`src/rtl/v35_intc.sv`:
```
// External interrupt controller for the V35 core: synchronised active-low pins,
// per-channel mask/mode/priority, nested in-service tracking and vectored acknowledge.
module v35_intc #(
  parameter int NUM_CH      = 3,
  parameter int SYNC_STAGES = 2
) (
  input  logic              clk,
  input  logic              reset,
  input  logic              ce,
  input  logic [NUM_CH-1:0] n_intp,
  input  logic              reg_wr,
  input  logic [3:0]        reg_addr,
  input  logic [7:0]        reg_wdata,
  output logic [7:0]        reg_rdata,
  output logic              irq_req,
  input  logic              irq_ack,
  output logic [7:0]        irq_vector,
  input  logic              eoi
);

  logic [NUM_CH-1:0] sync [SYNC_STAGES];
  logic [NUM_CH-1:0] mask, mode, latch, in_service;
  logic [2:0]        prio [NUM_CH];
  logic [7:0]        vec_base;

  logic [NUM_CH-1:0] fall, request, eligible, win_oh, eoi_oh, wr_ch, wr_clr, clr;
  logic [2:0]        win_idx, win_prio, top_prio;
  logic              any_elig, any_is, ack_taken, ack_go, eoi_go, wr_vec;

  // Pin synchroniser, idles high
  always_ff @(posedge clk or posedge reset) begin
    if (reset) begin
      for (int s = 0; s < SYNC_STAGES; s++) sync[s] <= '1;
    end else if (ce) begin
      sync[0] <= n_intp;
      for (int s = 1; s < SYNC_STAGES; s++) sync[s] <= sync[s-1];
    end
  end

  // The falling edge is seen one stage early so the latch sets together with the last stage
  assign fall    = sync[SYNC_STAGES-1] & ~sync[SYNC_STAGES-2];
  assign request = (mode & ~sync[SYNC_STAGES-1]) | (~mode & latch);

  always_comb begin
    any_is   = 1'b0;
    top_prio = 3'd7;
    eoi_oh   = '0;
    for (int i = 0; i < NUM_CH; i++) begin
      if (in_service[i] && (!any_is || prio[i] < top_prio)) begin
        any_is   = 1'b1;
        top_prio = prio[i];
        eoi_oh   = '0;
        eoi_oh[i] = 1'b1;
      end
    end
    for (int i = 0; i < NUM_CH; i++)
      eligible[i] = request[i] & ~mask[i] & (!any_is || prio[i] < top_prio);
  end

  // Lowest priority value wins; strict compare keeps the lowest index on ties
  always_comb begin
    any_elig = 1'b0;
    win_prio = 3'd7;
    win_idx  = '0;
    win_oh   = '0;
    for (int i = 0; i < NUM_CH; i++) begin
      if (eligible[i] && (!any_elig || prio[i] < win_prio)) begin
        any_elig = 1'b1;
        win_prio = prio[i];
        win_idx  = 3'(i);
      end
    end
    for (int i = 0; i < NUM_CH; i++)
      win_oh[i] = any_elig && (win_idx == 3'(i));
  end

  always_comb begin
    for (int i = 0; i < NUM_CH; i++) begin
      wr_ch[i]  = reg_wr && (reg_addr == 4'(i));
      wr_clr[i] = wr_ch[i] && reg_wdata[5];
    end
  end

  assign wr_vec    = reg_wr && (reg_addr == 4'(NUM_CH));
  assign ack_taken = irq_ack & irq_req;
  assign ack_go    = ack_taken & any_elig;
  assign eoi_go    = eoi & any_is;
  assign clr       = (ack_go ? win_oh : '0) | wr_clr;

  always_ff @(posedge clk or posedge reset) begin
    if (reset) begin
      mask     <= '1;
      mode     <= '0;
      vec_base <= '0;
      for (int i = 0; i < NUM_CH; i++) prio[i] <= 3'd7;
    end else if (ce) begin
      for (int i = 0; i < NUM_CH; i++) begin
        if (wr_ch[i]) begin
          mask[i] <= reg_wdata[0];
          mode[i] <= reg_wdata[1];
          prio[i] <= reg_wdata[4:2];
        end
      end
      if (wr_vec) vec_base <= reg_wdata;
    end
  end

  // A new edge beats a same-cycle clear; level mode keeps the latch empty
  always_ff @(posedge clk or posedge reset) begin
    if (reset) begin
      latch      <= '0;
      in_service <= '0;
      irq_req    <= 1'b0;
      irq_vector <= '0;
    end else if (ce) begin
      latch      <= ~mode & ((latch & ~clr) | fall);
      in_service <= (in_service & ~(eoi_go ? eoi_oh : '0)) | (ack_go ? win_oh : '0);
      irq_req    <= ack_taken ? 1'b0 : any_elig;
      if (ack_go) irq_vector <= vec_base + {5'd0, win_idx};
    end
  end

  always_comb begin
    reg_rdata = '0;
    for (int i = 0; i < NUM_CH; i++) begin
      if (reg_addr == 4'(i))
        reg_rdata = {in_service[i], request[i], 1'b0, prio[i], mode[i], mask[i]};
    end
    if (reg_addr == 4'(NUM_CH)) reg_rdata = vec_base;
  end

endmodule

```
`config.mk`:
```
export PLATFORM = asap7
export DESIGN_NAME = v35_intc
export DESIGN_NICKNAME = d
export VERILOG_FILES = /design/src/rtl/v35_intc.sv
export SDC_FILE = /design/constraint.sdc
export NUM_CORES = 1
export LEC_CHECK = 0
export BUFFER_PORTS_ARGS = -buffer_cell BUFx4_ASAP7_75t_R
export CAP_MARGIN = 40
export CORE_UTILIZATION = 50
export CORNER = TC
export DETAILED_ROUTE_END_ITERATION = 6
export GPL_TIMING_DRIVEN = 0
export MAX_ROUTING_LAYER = M5
export PLACE_DENSITY = 0.71
export SLEW_MARGIN = 20
export SYNTH_ARGS = -nofsm -noshare
export SYNTH_HDL_FRONTEND = slang
export SYNTH_SLANG_ARGS = --single-unit
```
`constraint.sdc`:
```
# times in ps, capacitances in fF
create_clock -name clk -period 604 [get_ports clk]
set_clock_uncertainty 10 [all_clocks]
set_input_delay 30.2 -clock clk [delete_from_list [all_inputs] [get_ports clk]]
set_output_delay 30.2 -clock clk [all_outputs]
set_load 0.5 [all_outputs]
```
======== Word level (Yosys, flattened, before mapping) ========
Cells that the tools add are included.
storage, ports and cells
  register bits ........................... 44
cells by class
  equality and inequality tests ........... 5
  muxes and demuxes ....................... 23
  reduce and logical (&&, ||, !) cells .... 33
  add/subtract/negate cells ............... 1
  $lt $le $gt $ge ......................... 7
  bitwise logic cells ..................... 27
operators with widths
  kind                                                                    number
  8-bit two-way mux                                                       4
  3-bit two-way mux                                                       9
  3-bit < comparator                                                      7
  3-bit bitwise AND                                                       6
  3-bit inverter                                                          5
  1-bit logical AND                                                       14
  3-bit bitwise OR                                                        4
  2-bit AND reduction                                                     5
  1-bit bitwise AND                                                       9
  1-bit two-way mux                                                       9
  8-bit by 3-bit adder with 8-bit output                                  1
  4-bit by 2-bit equality test with 1-bit output (second input constant)  2
  1-bit logical OR                                                        7
  1-bit logical NOT                                                       5
  4-bit by 1-bit equality test with 1-bit output (second input constant)  1
  4-bit logical NOT                                                       1
  3-bit by 1-bit equality test with 1-bit output (second input constant)  1
  3-bit by 2-bit equality test with 1-bit output (second input constant)  1
  3-bit logical NOT                                                       1
  1-bit inverter                                                          3
  2-bit two-way mux                                                       1

======== Depth between registers and ports, before layout ========
Gate-level depths: netlist of the first run.
  depth in word-level cells ............... 29
  gate-level depth with buffers ........... 16
  depth with buffers taken out ............ 14

======== Worst setup path before layout of the first run ========
No wires, ideal clock.
  path type ............................... reg-to-reg
  start ................................... register prio[6] (netlist name)
  end ..................................... register irq_vector[5]
  setup slack ............................. 50.0 ps
  clock period less this slack ............ 554.0 ps
  cell stages (with the launch flop) ...... 16
  arrival time ............................ 525.2 ps
  buffers on the path ..................... 1
  cell sequence ........................... DFFASRHQNx1 INVx1 AO221x1 BUFx6f AO211x2 AND4x2 MAJx2 OAI21x1 AO221x1 OA211x2 OA211x2 AOI221x1 OA31x2 OA211x2 XNOR2x1 OA21x2
between the ends
  cells in the longest elaborated chain, start to end .. 23
RTL lines
  what                                                                         line  RTL
  start, declared                                                              23    logic [2:0] prio [NUM_CH];
  start signal, assigned by index                                              101   prio[i] <= reg_wdata[4:2];
  parallel branches: the longest is 23 deep, another holds 3-bit < comparator  --
  end signal, assigned                                                         119   if (ack_go) irq_vector <= vec_base + {5'd0, win_idx};
  end, declared                                                                17    output logic [7:0] irq_vector,
Several ways; the timed one is not identified.
A chain may end at the register's enable or synchronous reset.

======== Worst setup path after layout of the first run ========
  start ................................... register prio[5] (netlist name)
  end ..................................... register irq_vector[5]
between the ends
  cells in the longest elaborated chain, start to end .. 22
RTL lines
  what
  parallel branches: the longest is 22 deep, another holds 3-bit < comparator
Several ways; the timed one is not identified.

==> summary by stage, run 1 <==
Setup path
The slowest stage of the critical path belongs to the cell DFFASRHQNx1_ASAP7_75t_R. The most numerous cell type found on the critical path is OA211x2_ASAP7_75t_R. Data arrives at the worst endpoint at 616 ps.

The count of buffering cells on the critical path with inverters included is 1. The maximum fanout encountered on the critical timing path is 10. The critical path startpoint category is a flop. The cell family contributing the most delay on the critical path is compound AO/OA/AOI/OAI gates.

The type of the worst setup path is flop to flop. The critical path goes through INVx1, AOI22x1, AO211x2, AND4x2, MAJx2, OAI21x1, AO221x1, OA211x2, NAND2x1, AND3x1, OA31x2, OA211x2, XNOR2x1, OA21x2. The worst setup path is captured at a flop.

Data on the critical path is required at its endpoint by 637 ps. The largest incremental delay on the critical path is 85 ps.

Cells and area
The final net count is 463. The signed area change from the synthesized netlist to the final layout is 22.76%. The fraction of final layout cells sized beyond drive strength 1 is 38.15%.

The count of antenna diodes in the layout is 0. The post-route non-filler standard cell count is 511. After routing the design area is 55.61 µm².

STA
The number of setup violations in the final report is 0. The worst path uses 96.54% of the clock period. Timing would allow up to 1715 MHz. The transition time of the tightest slew-check pin is 76.35 ps.

The total count of hold-check failures in the final report is 0. The number of pins with negative max-slew slack in the final report was 0. The final sum of negative setup slack is 0 ps. Setup slack closes at 20.92 ps.

The max-slew headroom at the worst pin is 76.14%. Setup repair after global routing left no endpoint under its margin. The worst path needs 583.1 ps of the cycle, external delays included.

Placed design
The final weighted congestion of routability-driven global placement is 0.6401. Before CTS, the worst setup slack after placement is 7.060 ps. The detailed placer's ending HPWL is 791.8 µm. The cell total after placement is 483.

Buffers placed on the I/O ports in this run total 36. The cell area after placement is 53.41 µm².

Floorplan
The full die area is 132.7 µm². The core region is 86.75 µm². The initial core utilization is 52.22%.

The die is 11.52 µm wide. The site row count is 34. In this run the vertical extent of the chip is 11.52 µm. In this run the count of I/O pins placed on the die edge is 38.

Clock network
The number of clock sinks is 44. TritonCTS built the clock tree. Clock tree synthesis selected as its root buffer the cell BUFx2_ASAP7_75t_R. The longest clock path from root to sink contains 2 buffers. The quantity of gates resized following cts is 0. Buffers inserted during clock tree synthesis total 5.

The clock edge transition at the registers on the reported setup and hold paths is 42 ps. CTS built an H-tree with a depth of 2. The clock insertion delay at the later pin of the skew report is 57 ps.

Synth
The count of distinct cell types in the synthesized netlist is 42. The number of register bits inferred by synthesis is 44. The area of the mapped netlist is 45.30 µm². For this run, the register share of the synthesized area comes to 36.82%. The count of synthesis-stage warnings from yosys is 1. The cell count after synthesis came out at 334. In this run the mean area of a mapped cell was 0.1356 µm².

Run status
The run finished with clean final reports.

Route
Before antenna repair, the detailed router went through 4 iterations. After detailed routing, the average wire length per cell comes to 1.984 µm. For this block, the routed nets add up to 1014 µm of wire. Using the TritonRoute via totals, the vias-per-cell ratio works out to 6.928.

The count of unresolved DRC violations after routing is 0. The number of antenna-violating nets in the routed design is 0. The detailed-route via count is 3,540. For this block, the initial DRC count from the detailed router was 117.

Global routing
Global routing consumed, over all layers together, 12.19% of the routing resources. The maximum number of pins on one net before global-route repair is 21. The first global-routing pass estimated 1613 µm of wire. The via count of the first global-routing pass is 3,234. For this run the aggregate overflow at the end of global routing stands at 0.

Worst hold path
The worst hold path belongs to the class input pin to flop.

Power and ir drop
The power per cell area is 6123 nW/µm². The static leakage is 42.77 nW. The largest vdd supply drop is 1.939 mV.

The power after layout is 340.5 µW.

Run
The max-capacitance violation count is 0.
==> worst reg2reg max path, delay by kind of cell, from the launching register on <==
family / cells / stage delay, ps
compound gates: 8 / 289
xor+xnor: 1 / 22
fa+ha+maj: 1 / 32
buf+inv: 1 / 35
flops: 1 / 85
simple gates: 3 / 98
==> through the flow <==
stage	util, %	hold slack [ps]
2_1_floorplan	-	30.69
3_3_place_gp	60.91	51.48
3_5_place_dp	61.56	40.87
4_1_cts	63.56	0.1745
5_1_grt	64.10	0.1912
6_report	64.10	1.758
==> registers in the layout (all words and copies together), names as in the netlist <==
signal      count
in_service      3
irq_req         1
irq_vector      8
latch           3
mask            3
mode            3
prio            9
sync            6
vec_base        8
==> cells in the final DEF (no fill, tap or decap), types with 8 or more instances in the layout <==
cell and instances:
DFFASRHQNx1_ASAP7_75t_R 44, OA211x2_ASAP7_75t_R 9, AND3x1_ASAP7_75t_R 15, INVx1_ASAP7_75t_R 41, NAND2x1_ASAP7_75t_R 38, AO221x1_ASAP7_75t_R 11, TIEHIx1_ASAP7_75t_R 44, BUFx2_ASAP7_75t_R 31
NOR2x1_ASAP7_75t_R 13, OA21x2_ASAP7_75t_R 47, OAI22x1_ASAP7_75t_R 9, AO21x1_ASAP7_75t_R 29, BUFx4_ASAP7_75t_R 36, AND2x2_ASAP7_75t_R 8
==> layer usage <==
| metal | up-vias | part of all wire, % | GRT usage, % | wire, µm |
|---|---|---|---|---|
| M7 | - | 0 | - | 0 |
| M5 | 0 | 2.0 | 1.731 | 20 |
| M4 | 32 | 9.3 | 2.152 | 94 |
| M3 | 223 | 51 | 19.98 | 520 |
| M1 | 1337 | - | - | - |
| M6 | 0 | 0 | - | 0 |
| M2 | 1948 | 37 | 21.44 | 379 |
==> cells by family after synthesis <==
logic type	count (synthesis)	synth area share, %
AO/OA/AOI/OAI	122	30.87
AND/OR/NAND/NOR	96	19.95
buffers and inverters	58	7.724
flip-flops	44	36.82
XOR/XNOR	8	3.025
adder cells (fa/ha/maj)	5	1.513
other	1	0.09656
==> where the power goes <==
part           switching (mW)  leakage [nW]  internal (mW)
clock network          0.0283         0.750         0.0164
logic                  0.0784          34.0         0.0943
registers              0.0197          7.99          0.103
total                   0.126          42.8          0.214
==> area by class of cell <==
cell class	count	area [µm²]
clock buffer	7	0.6124
buffer	16	1.662
tap	68	1.983
sequential	44	16.68
fill	490	31.14
inverter	42	1.852
multi-input combinational	231	25.08
clock inverter	1	0.08748
tie	44	1.925
timing repair buffer	58	5.730
==> cell usage after synthesis <==
| cell | number | area (µm²) |
|---|---|---|
| OR2x2_ASAP7_75t_R | 1 | 0.08748 |
| AOI22x1_ASAP7_75t_R | 2 | 0.2916 |
| AO22x1_ASAP7_75t_R | 1 | 0.1312 |
| OA211x2_ASAP7_75t_R | 9 | 1.050 |
| BUFx8_ASAP7_75t_R | 2 | 0.3499 |
| OAI21x1_ASAP7_75t_R | 3 | 0.3499 |
| XNOR2x1_ASAP7_75t_R | 6 | 1.050 |
| AND3x1_ASAP7_75t_R | 15 | 1.312 |
| OAI22x1_ASAP7_75t_R | 9 | 1.312 |
| OA33x2_ASAP7_75t_R | 1 | 0.1458 |
| XNOR2x2_ASAP7_75t_R | 2 | 0.3208 |
| BUFx2_ASAP7_75t_R | 8 | 0.5832 |
| TIEHIx1_ASAP7_75t_R | 1 | 0.04374 |
| NAND2x1_ASAP7_75t_R | 38 | 3.324 |
| NAND3x2_ASAP7_75t_R | 1 | 0.2916 |
| OR3x1_ASAP7_75t_R | 4 | 0.3499 |
| AO221x1_ASAP7_75t_R | 11 | 1.604 |
| AND3x2_ASAP7_75t_R | 1 | 0.1021 |
| OA22x2_ASAP7_75t_R | 1 | 0.1458 |
| OR2x4_ASAP7_75t_R | 1 | 0.1166 |
| AOI21x1_ASAP7_75t_R | 2 | 0.2333 |
| NAND3x1_ASAP7_75t_R | 2 | 0.3208 |
| BUFx4f_ASAP7_75t_R | 1 | 0.1166 |
| OR4x1_ASAP7_75t_R | 3 | 0.3062 |
| INVx1_ASAP7_75t_R | 42 | 1.837 |
| OA21x2_ASAP7_75t_R | 47 | 4.797 |
| MAJx3_ASAP7_75t_R | 2 | 0.2916 |
| MAJx2_ASAP7_75t_R | 3 | 0.3937 |
| BUFx3_ASAP7_75t_R | 2 | 0.1750 |
| AND4x1_ASAP7_75t_R | 4 | 0.4082 |
| BUFx6f_ASAP7_75t_R | 3 | 0.4374 |
| NOR2x1_ASAP7_75t_R | 13 | 1.137 |
| AND4x2_ASAP7_75t_R | 4 | 0.4666 |
| AO211x2_ASAP7_75t_R | 2 | 0.4666 |
| OR5x1_ASAP7_75t_R | 1 | 0.1166 |
| AO21x1_ASAP7_75t_R | 29 | 2.537 |
| AO32x1_ASAP7_75t_R | 1 | 0.1166 |
| DFFASRHQNx1_ASAP7_75t_R | 44 | 16.68 |
| OA31x2_ASAP7_75t_R | 2 | 0.4374 |
| AND2x2_ASAP7_75t_R | 8 | 0.6998 |
| AOI221x1_ASAP7_75t_R | 1 | 0.2041 |
| AO221x2_ASAP7_75t_R | 1 | 0.1604 |
==> timing repair <==
item                       in CTS  in global routing
hold endpoints to repair       34                  4
setup buffers                   1                  2
hold buffers                   13                  4
setup endpoints to repair       1                  1
==> final timing paths <==
check	to	startpoint	slack (ps)	cells past startpoint
setup / recovery	irq_vector[5]$_DFFE_PP0P_	prio[5]$_DFFE_PP1P_	21	14
hold / removal	vec_base[7]$_DFFE_PP0P_	reg_wdata[7]	2	3
setup reg to reg	irq_vector[5]$_DFFE_PP0P_	prio[5]$_DFFE_PP1P_	21	14
hold reg to reg	latch[1]$_DFFE_PP0P_	latch[1]$_DFFE_PP0P_	50	1
max in group asynchronous	prio[6]$_DFFE_PP1P_	reset	494	5
min in group asynchronous	irq_vector[0]$_DFFE_PP0P_	reset	7	4
Power figures use the tool's default switching activity.
==> inputs of run 2 (changes only) <==
- HOLD_SLACK_MARGIN: default -> 15.0
==> run 2 against run 1 <==
  * Count of clock-buffer cells in the layout unchanged
  * First-iteration DRC count increased by 16%
  * Non-clock buffer count increased by 15
  * Routed wire length increased by 1.8%
  * Hold slack improved by 17 ps
  * Via count increased by 2.1%
  * Clock power about the same
  * Global-route usage increased by 0.24 points
  * Combinational power about the same
  * Cell area increased by 2.0%
  * Critical path type unchanged
  * Critical endpoint unchanged
  * Largest cell class unchanged
  * Largest power group unchanged
  * Highest routed layer unchanged
==> summary by stage, run 2 (same netlist as run 1, synthesis figures left out) <==
Worst hold path
The type of the most critical hold path is input pin to flop.

Clock network
The number of buffers inserted during clock tree synthesis is 5 (unchanged). The depth of the CTS H-tree came to 2 (unchanged). The number of clock sinks is 44 (unchanged). The clock insertion delay at the later pin of the skew report was 57 ps (about the same).

The deepest clock path buffer count is 2 (unchanged). The quantity of gates resized following cts is 0 (unchanged). The clock tree root driver cell is BUFx2_ASAP7_75t_R. The CTS tree is built.

The clock edge transition at the registers on the reported setup and hold paths is 43 ps (about the same).

Cells and area
The count of fill cells added during filler insertion was 502 (+2.4%). The final net count was 478 (+3.2%). The count of antenna diodes in the layout came to 0 (unchanged). The register with the highest flop count is prio. The post-route non-filler standard cell count was 526 (+2.9%).

The signed area change from the synthesized netlist to the final layout is 25.17%. In the layout the commonest cells are OA21x2_ASAP7_75t_R (47), BUFx2_ASAP7_75t_R (46), DFFASRHQNx1_ASAP7_75t_R (44), TIEHIx1_ASAP7_75t_R (44), INVx1_ASAP7_75t_R (41). The largest registers in the layout are prio (9), irq_vector (8), vec_base (8). The number of flip-flops under the largest register name came to 9 (unchanged). The fraction of final layout cells sized beyond drive strength 1 was 40.17% (+2.0 points). Leaving out fill and tap cells, the most frequent cell in the layout is OA21x2_ASAP7_75t_R.

Global routing
The via count of the first global-routing pass is 3,327 (+2.9%). The maximum number of pins on one net before global-route repair came to 21 (unchanged). The total congestion overflow after global routing is 0 (unchanged). The overall routing resource usage is 12.43% (+0.24 points).

The wire length of the first global-routing pass is 1649 µm (+2.2%).

Route
The final wirelength came to 1032 µm (+1.8%). The detailed-route via count is 3,615 (+2.1%). The via-per-instance ratio is 6.873 (-0.79%). The count of TritonRoute iterations in the first routing pass was 4 (unchanged).

The count of unresolved DRC violations after routing is 0 (unchanged). The DRC marker count from the first detailed-route iteration came to 136 (+16%). The routed wirelength normalized by instance count came to 1.962 µm (-1.1%).

The number of antenna-violating nets in the routed design is 0 (unchanged).

Floorplan
The die span in x came to 11.52 µm (unchanged). The die outline height was 11.52 µm (unchanged). The number of primary I/O pins is 38 (unchanged).

The initial core utilization is 52.22% (unchanged). The full die area was 132.7 µm² (unchanged). The site row count is 34 (unchanged). The placeable core area is 86.75 µm² (unchanged).

Setup path
The critical path startpoint category is a flop. The critical path is of the flop to flop type. The maximum fanout encountered on the critical timing path was 10 (unchanged). The nature of the critical path endpoint is a flop. The arrival time of the worst setup path is 618 ps (+2 ps). The critical path required time was 637 ps (about the same).

STA
The total count of hold-check failures in the final report is 0 (unchanged). The transition time of the tightest slew-check pin was 77.18 ps (+0.8238 ps). Setup repair after global routing left no endpoint under its margin. The maximum achievable frequency came to 1712 MHz (-0.19%). The final sum of negative setup slack is 0 ps (unchanged). The final critical-path share of the clock period came to 96.72% (+0.18 points). The number of pins with negative max-slew slack in the final report is 0 (unchanged). The time the final worst path needs with I/O delays and setup was 584.2 ps (+1.090 ps).

The number of setup violations in the final report is 0 (unchanged). The max-slew headroom at the worst pin was 75.88% (-0.26 points).

Power and ir drop
The static leakage is 43.79 nW (+2.4%). The power per cell area was 6039 nW/µm² (-1.4%). The largest vdd supply drop is 1.943 mV (+0.21%).

Placed design
The number of buffer cells added on primary ports is 36 (unchanged). The final weighted congestion of routability-driven global placement is 0.6401 (unchanged). The cell total after placement is 483 (unchanged). The detailed placer's ending HPWL came to 791.8 µm (unchanged).

Run
The max-capacitance violation count is 0 (unchanged).

Run status
The run finished with clean final reports.
[run 2: final cells by class]
class,count,area [µm²],share of cell area [%]
Buffer,16,1.662,2.931
Tie cell,44,1.925,3.394
Clock inverter,1,0.08748,0.1543
Multi-Input combinational cell,231,25.08,44.23
Clock buffer,7,0.6124,1.080
Inverter,42,1.852,3.266
Sequential cell,44,16.68,29.42
Tap cell,68,1.983,3.497
Timing Repair Buffer,73,6.823,12.03
[run 2: critical path, cell delays in order, from the launching register on]
cell and delay (ps):
DFFASRHQNx1_ASAP7_75t_R 85, INVx1_ASAP7_75t_R 35, AOI22x1_ASAP7_75t_R 42, AO211x2_ASAP7_75t_R 38, AND4x2_ASAP7_75t_R 36, MAJx2_ASAP7_75t_R 32, OAI21x1_ASAP7_75t_R 25, AO221x1_ASAP7_75t_R 36
OA211x2_ASAP7_75t_R 40, OA211x2_ASAP7_75t_R 41, AOI221x1_ASAP7_75t_R 17, OA31x2_ASAP7_75t_R 47, OA211x2_ASAP7_75t_R 37, XNOR2x1_ASAP7_75t_R 22, OA21x2_ASAP7_75t_R 24
[run 2: power breakdown]
group / internal [mW] / switching [mW] / leakage, nW
clock: 0.0164 / 0.0285 / 0.750
sequential: 0.103 / 0.0197 / 7.99
combinational: 0.0956 / 0.0788 / 35.1
total: 0.215 / 0.127 / 43.8
[run 2: through the flow]
step / setup slack, ps / power (mW) / cell area (µm²) / utilization [%] / hold WS, ps
floorplan: 50.03 / 0.2580 / 47.18 / - / 30.69
global placement: 9.784 / 0.2908 / 52.84 / 60.91 / 51.48
detailed placement: 7.060 / 0.2937 / 53.41 / 61.56 / 40.87
CTS: 18.48 / 0.3408 / 56.38 / 64.99 / 17.11
global route: 4.615 / 0.3542 / 56.70 / 65.36 / 16.56
finish: 19.83 / 0.3424 / 56.70 / 65.36 / 18.77
[run 2: final timing paths]
kind / start / to / slack [ps] / cells past startpoint
setup / recovery: prio[5]$_DFFE_PP1P_ / irq_vector[5]$_DFFE_PP0P_ / 20 / 14
hold / removal: reg_wdata[6] / vec_base[6]$_DFFE_PP0P_ / 19 / 4
setup reg to reg: prio[5]$_DFFE_PP1P_ / irq_vector[5]$_DFFE_PP0P_ / 20 / 14
hold reg to reg: latch[1]$_DFFE_PP0P_ / latch[1]$_DFFE_PP0P_ / 50 / 1
max in group asynchronous: reset / prio[8]$_DFFE_PP1P_ / 495 / 6
min in group asynchronous: reset / prio[2]$_DFFE_PP1P_ / 20 / 5
[run 2: layer usage]
| metal | routed length, µm | GRT usage [%] | up-vias |
|---|---|---|---|
| M7 | 0 | - | - |
| M6 | 0 | - | 0 |
| M5 | 26 | 1.731 | 0 |
| M4 | 89 | 2.032 | 44 |
| M3 | 532 | 20.57 | 205 |
| M2 | 384 | 21.80 | 1999 |
| M1 | - | - | 1367 |
[run 2: repair_timing]
item                                    in CTS  in global routing
endpoints found under the hold margin       70                  2
hold buffers                                30                  2
setup buffers                                1                  2
endpoints found under the setup margin       1                  1
==> inputs of run 3 (changes only) <==
--- a/config.mk
+++ b/config.mk
@@ -9,3 +9,3 @@
 export CAP_MARGIN = 40
-export CORE_UTILIZATION = 50
+export CORE_UTILIZATION = 59
 export CORNER = TC
@@ -15,3 +15,3 @@
 export MAX_ROUTING_LAYER = M5
-export PLACE_DENSITY = 0.71
+export PLACE_DENSITY = 0.82
 export SLEW_MARGIN = 20
--- a/constraint.sdc
+++ b/constraint.sdc
@@ -5,2 +5,2 @@
 set_output_delay 30.2 -clock clk [all_outputs]
-set_load 0.5 [all_outputs]
+set_load 2 [all_outputs]
==> run 3 against run 2 <==
  * Die area fell by 13%
  * Via count barely moved
  * Global-route usage is 1.7 points higher
  * Count of clock-buffer cells in the layout is the same
  * Critical endpoint unchanged
  * Highest routed layer unchanged
==> summary by stage, run 3 (same netlist as run 1, synthesis figures left out) <==
Run status
The flow ran to the end, and the final reports show no timing, DRC or antenna violations.

Floorplan
The full die area is 115.8 µm² (-13%). The site row count is 32 (-5.9%). The initial core utilization is 60.31% (+8.1 points). The number of primary I/O pins came to 38 (unchanged). The die outline height is 10.76 µm (-6.6%). The placeable core area is 75.12 µm² (-13%).

The die span in x came to 10.76 µm (-6.6%).

Clock network
The number of clock sinks is 44 (unchanged). The deepest clock path buffer count is 2 (unchanged). The clock tree root driver cell is BUFx2_ASAP7_75t_R. The clock edge transition at the registers on the reported setup and hold paths is 42 ps (about the same). TritonCTS built the clock tree. The clock insertion delay at the later pin of the skew report came to 57 ps (about the same). The depth of the CTS H-tree is 2 (unchanged).

The number of buffers inserted during clock tree synthesis is 5 (unchanged).

Cells and area
The fraction of final layout cells sized beyond drive strength 1 came to 39.65% (-0.53 points). The count of fill cells added during filler insertion is 408 (-19%). The summed area of non-filler cells in the final layout came to 56.24 µm² (-0.82%).

The register with the highest flop count is prio. The final standard cell utilization of the core is 74.86% (+9.5 points). Compared with the post-synthesis result, the final layout area differs by 24.14%.

The post-route non-filler standard cell count came to 518 (-1.5%). The count of antenna diodes in the layout is 0 (unchanged). The most frequent standard cell in the layout excluding fill and tap cells is OA21x2_ASAP7_75t_R. The number of flip-flops under the largest register name came to 9 (unchanged). The final net count is 474 (-0.84%). In the layout the commonest cells are OA21x2_ASAP7_75t_R (47), BUFx2_ASAP7_75t_R (44), DFFASRHQNx1_ASAP7_75t_R (44), TIEHIx1_ASAP7_75t_R (44), INVx1_ASAP7_75t_R (41).

In the final layout, the registers with the most flip-flops are prio (9), irq_vector (8), vec_base (8).

Setup path
The critical path required time came to 636 ps (-2 ps). The count of buffering cells on the critical path with inverters included is 1 (unchanged). Traced cell by cell, the critical path runs through INVx1, AOI22x1, AO211x2, AND4x2, MAJx2, OAI21x1, AO221x1, OA211x2, NAND2x1, AND3x1, OA31x2, OA211x2, XNOR2x1, OA21x2.

The cell with the biggest individual delay on the critical path is DFFASRHQNx1_ASAP7_75t_R. The nature of the critical path endpoint is a flop. The setup slack of the most critical reg-to-reg path was 18 ps (about the same). The type of the worst setup path is flop to flop. The largest incremental delay on the critical path is 86 ps (about the same).

The critical path startpoint category is a flop. The arrival time of the worst setup path is 617 ps (about the same). The maximum fanout encountered on the critical timing path was 10 (unchanged). The cell family contributing the most delay on the critical path is compound AO/OA/AOI/OAI gates. The cell that appears most often on the critical path is OA211x2_ASAP7_75t_R.

Placed design
The cell area after placement came to 53.26 µm² (-0.27%). The number of buffer cells added on primary ports is 36 (unchanged). The cell total after placement is 479 (-0.83%).

The final weighted congestion of routability-driven global placement is 0.6321 (-1.2%). The detailed placer's ending HPWL is 771.9 µm (-2.5%).

Route
The final wirelength came to 977 µm (-5.3%). The wire length on M4 came to 92 µm (+3.4%). The routed wirelength normalized by instance count is 1.886 µm (-3.9%). The count of unresolved DRC violations after routing is 0 (unchanged). The M2 layer wirelength in the final routing is 337 µm (-12%). The total length of routed M3 wires is 525 µm (-1.3%).

The count of TritonRoute iterations in the first routing pass came to 4 (unchanged). The DRC marker count from the first detailed-route iteration came to 79 (-42%). The number of antenna-violating nets in the routed design came to 0 (unchanged). The detailed-route via count is 3,613 (-0.055%). The via-per-instance ratio is 6.975 (+1.5%).

STA
The number of setup violations in the final report was 0 (unchanged). The final critical-path share of the clock period came to 96.95% (+0.23 points). The transition time of the tightest slew-check pin is 70.94 ps (-6.235 ps). Setup repair after global routing left no endpoint under its margin. The final sum of negative setup slack came to 0 ps (unchanged). The number of pins with negative max-slew slack in the final report is 0 (unchanged).

The total count of hold-check failures in the final report is 0 (unchanged). The time the final worst path needs with I/O delays and setup is 585.6 ps (+1.411 ps). The max-slew headroom at the worst pin is 77.83% (+1.9 points). The maximum achievable frequency came to 1708 MHz (-0.24%).

Global routing
The wire length of the first global-routing pass is 1589 µm (-3.6%). The overall routing resource usage is 14.17% (+1.7 points). The global-route track usage on M3 is 24.46% (+3.9 points).

The M2 usage is 23.84% (+2.0 points). The maximum number of pins on one net before global-route repair was 21 (unchanged). The global-route track usage on M4 came to 1.865% (-0.17 points). The total congestion overflow after global routing is 0 (unchanged). The most used routing layer is M3. The via count of the first global-routing pass is 3,387 (+1.8%).

Worst hold path
The type of the most critical hold path is input pin to asynchronous set/reset pin.

Power and ir drop
The static leakage is 43.45 nW (-0.79%). The power per cell area is 6146 nW/µm² (+1.8%). The largest vdd supply drop is 1.676 mV (-14%).

The power after layout came to 345.6 µW (+0.94%).

Run
The max-capacitance violation count was 0 (unchanged).
run 3: final timing paths:
path / start / to / depth (start not counted)
min reg2reg: latch[1]$_DFFE_PP0P_ / latch[1]$_DFFE_PP0P_ / 1
max: prio[5]$_DFFE_PP1P_ / irq_vector[5]$_DFFE_PP0P_ / 14
min: reset / in_service[2]$_DFFE_PP0P_ / 5
max in group asynchronous: reset / prio[1]$_DFFE_PP1P_ / 6
max reg2reg: prio[5]$_DFFE_PP1P_ / irq_vector[5]$_DFFE_PP0P_ / 14
min in group clk: n_intp[0] / sync[3]$_DFFE_PP1P_ / 4
run 3: cell type report:
type                            count  area, µm²  share of cell area, %
Clock inverter                      1    0.08748                 0.1556
Tie cell                           44      1.925                  3.422
Sequential cell                    44      16.68                  29.66
Timing Repair Buffer               69      6.474                  11.51
Inverter                           42      1.852                  3.293
Tap cell                           64      1.866                  3.319
Multi-Input combinational cell    231      25.08                  44.59
Buffer                             16      1.662                  2.956
Clock buffer                        7     0.6124                  1.089
run 3: stage by stage:
step / hold WS [ps] / setup WS (ps)
floorplan: 30.69 / 50.03
global placement: 51.35 / 17.10
detailed placement: 42.32 / 14.53
CTS: 17.73 / 5.591
global route: 17.40 / 1.590
finish: 19.84 / 18.42
run 3: routing by layer:
| layer | share of wire (%) | up-vias |
|---|---|---|
| M1 | - | 1356 |
| M3 | 54 | 223 |
| M2 | 34 | 2002 |
| M5 | 2.3 | 0 |
| M7 | 0 | - |
| M6 | 0 | 0 |
| M4 | 9.4 | 32 |
run 3: tightest hold or removal path: cells and delay by family:
kind | cells | cell delay, ps
buf+inv | 5 | 89
run 3: timing repair:
item                       CTS  global route
setup endpoints to repair    0             8
resized for setup            0             0
hold endpoints to repair    54             0
setup buffers                0             1
hold buffers                30             0
run 3: report_power, final:
group	switching [mW]	total [mW]	internal, mW
Clock	0.0287	0.0451	0.0164
Sequential	0.0198	0.123	0.103
Combinational	0.0828	0.177	0.0946
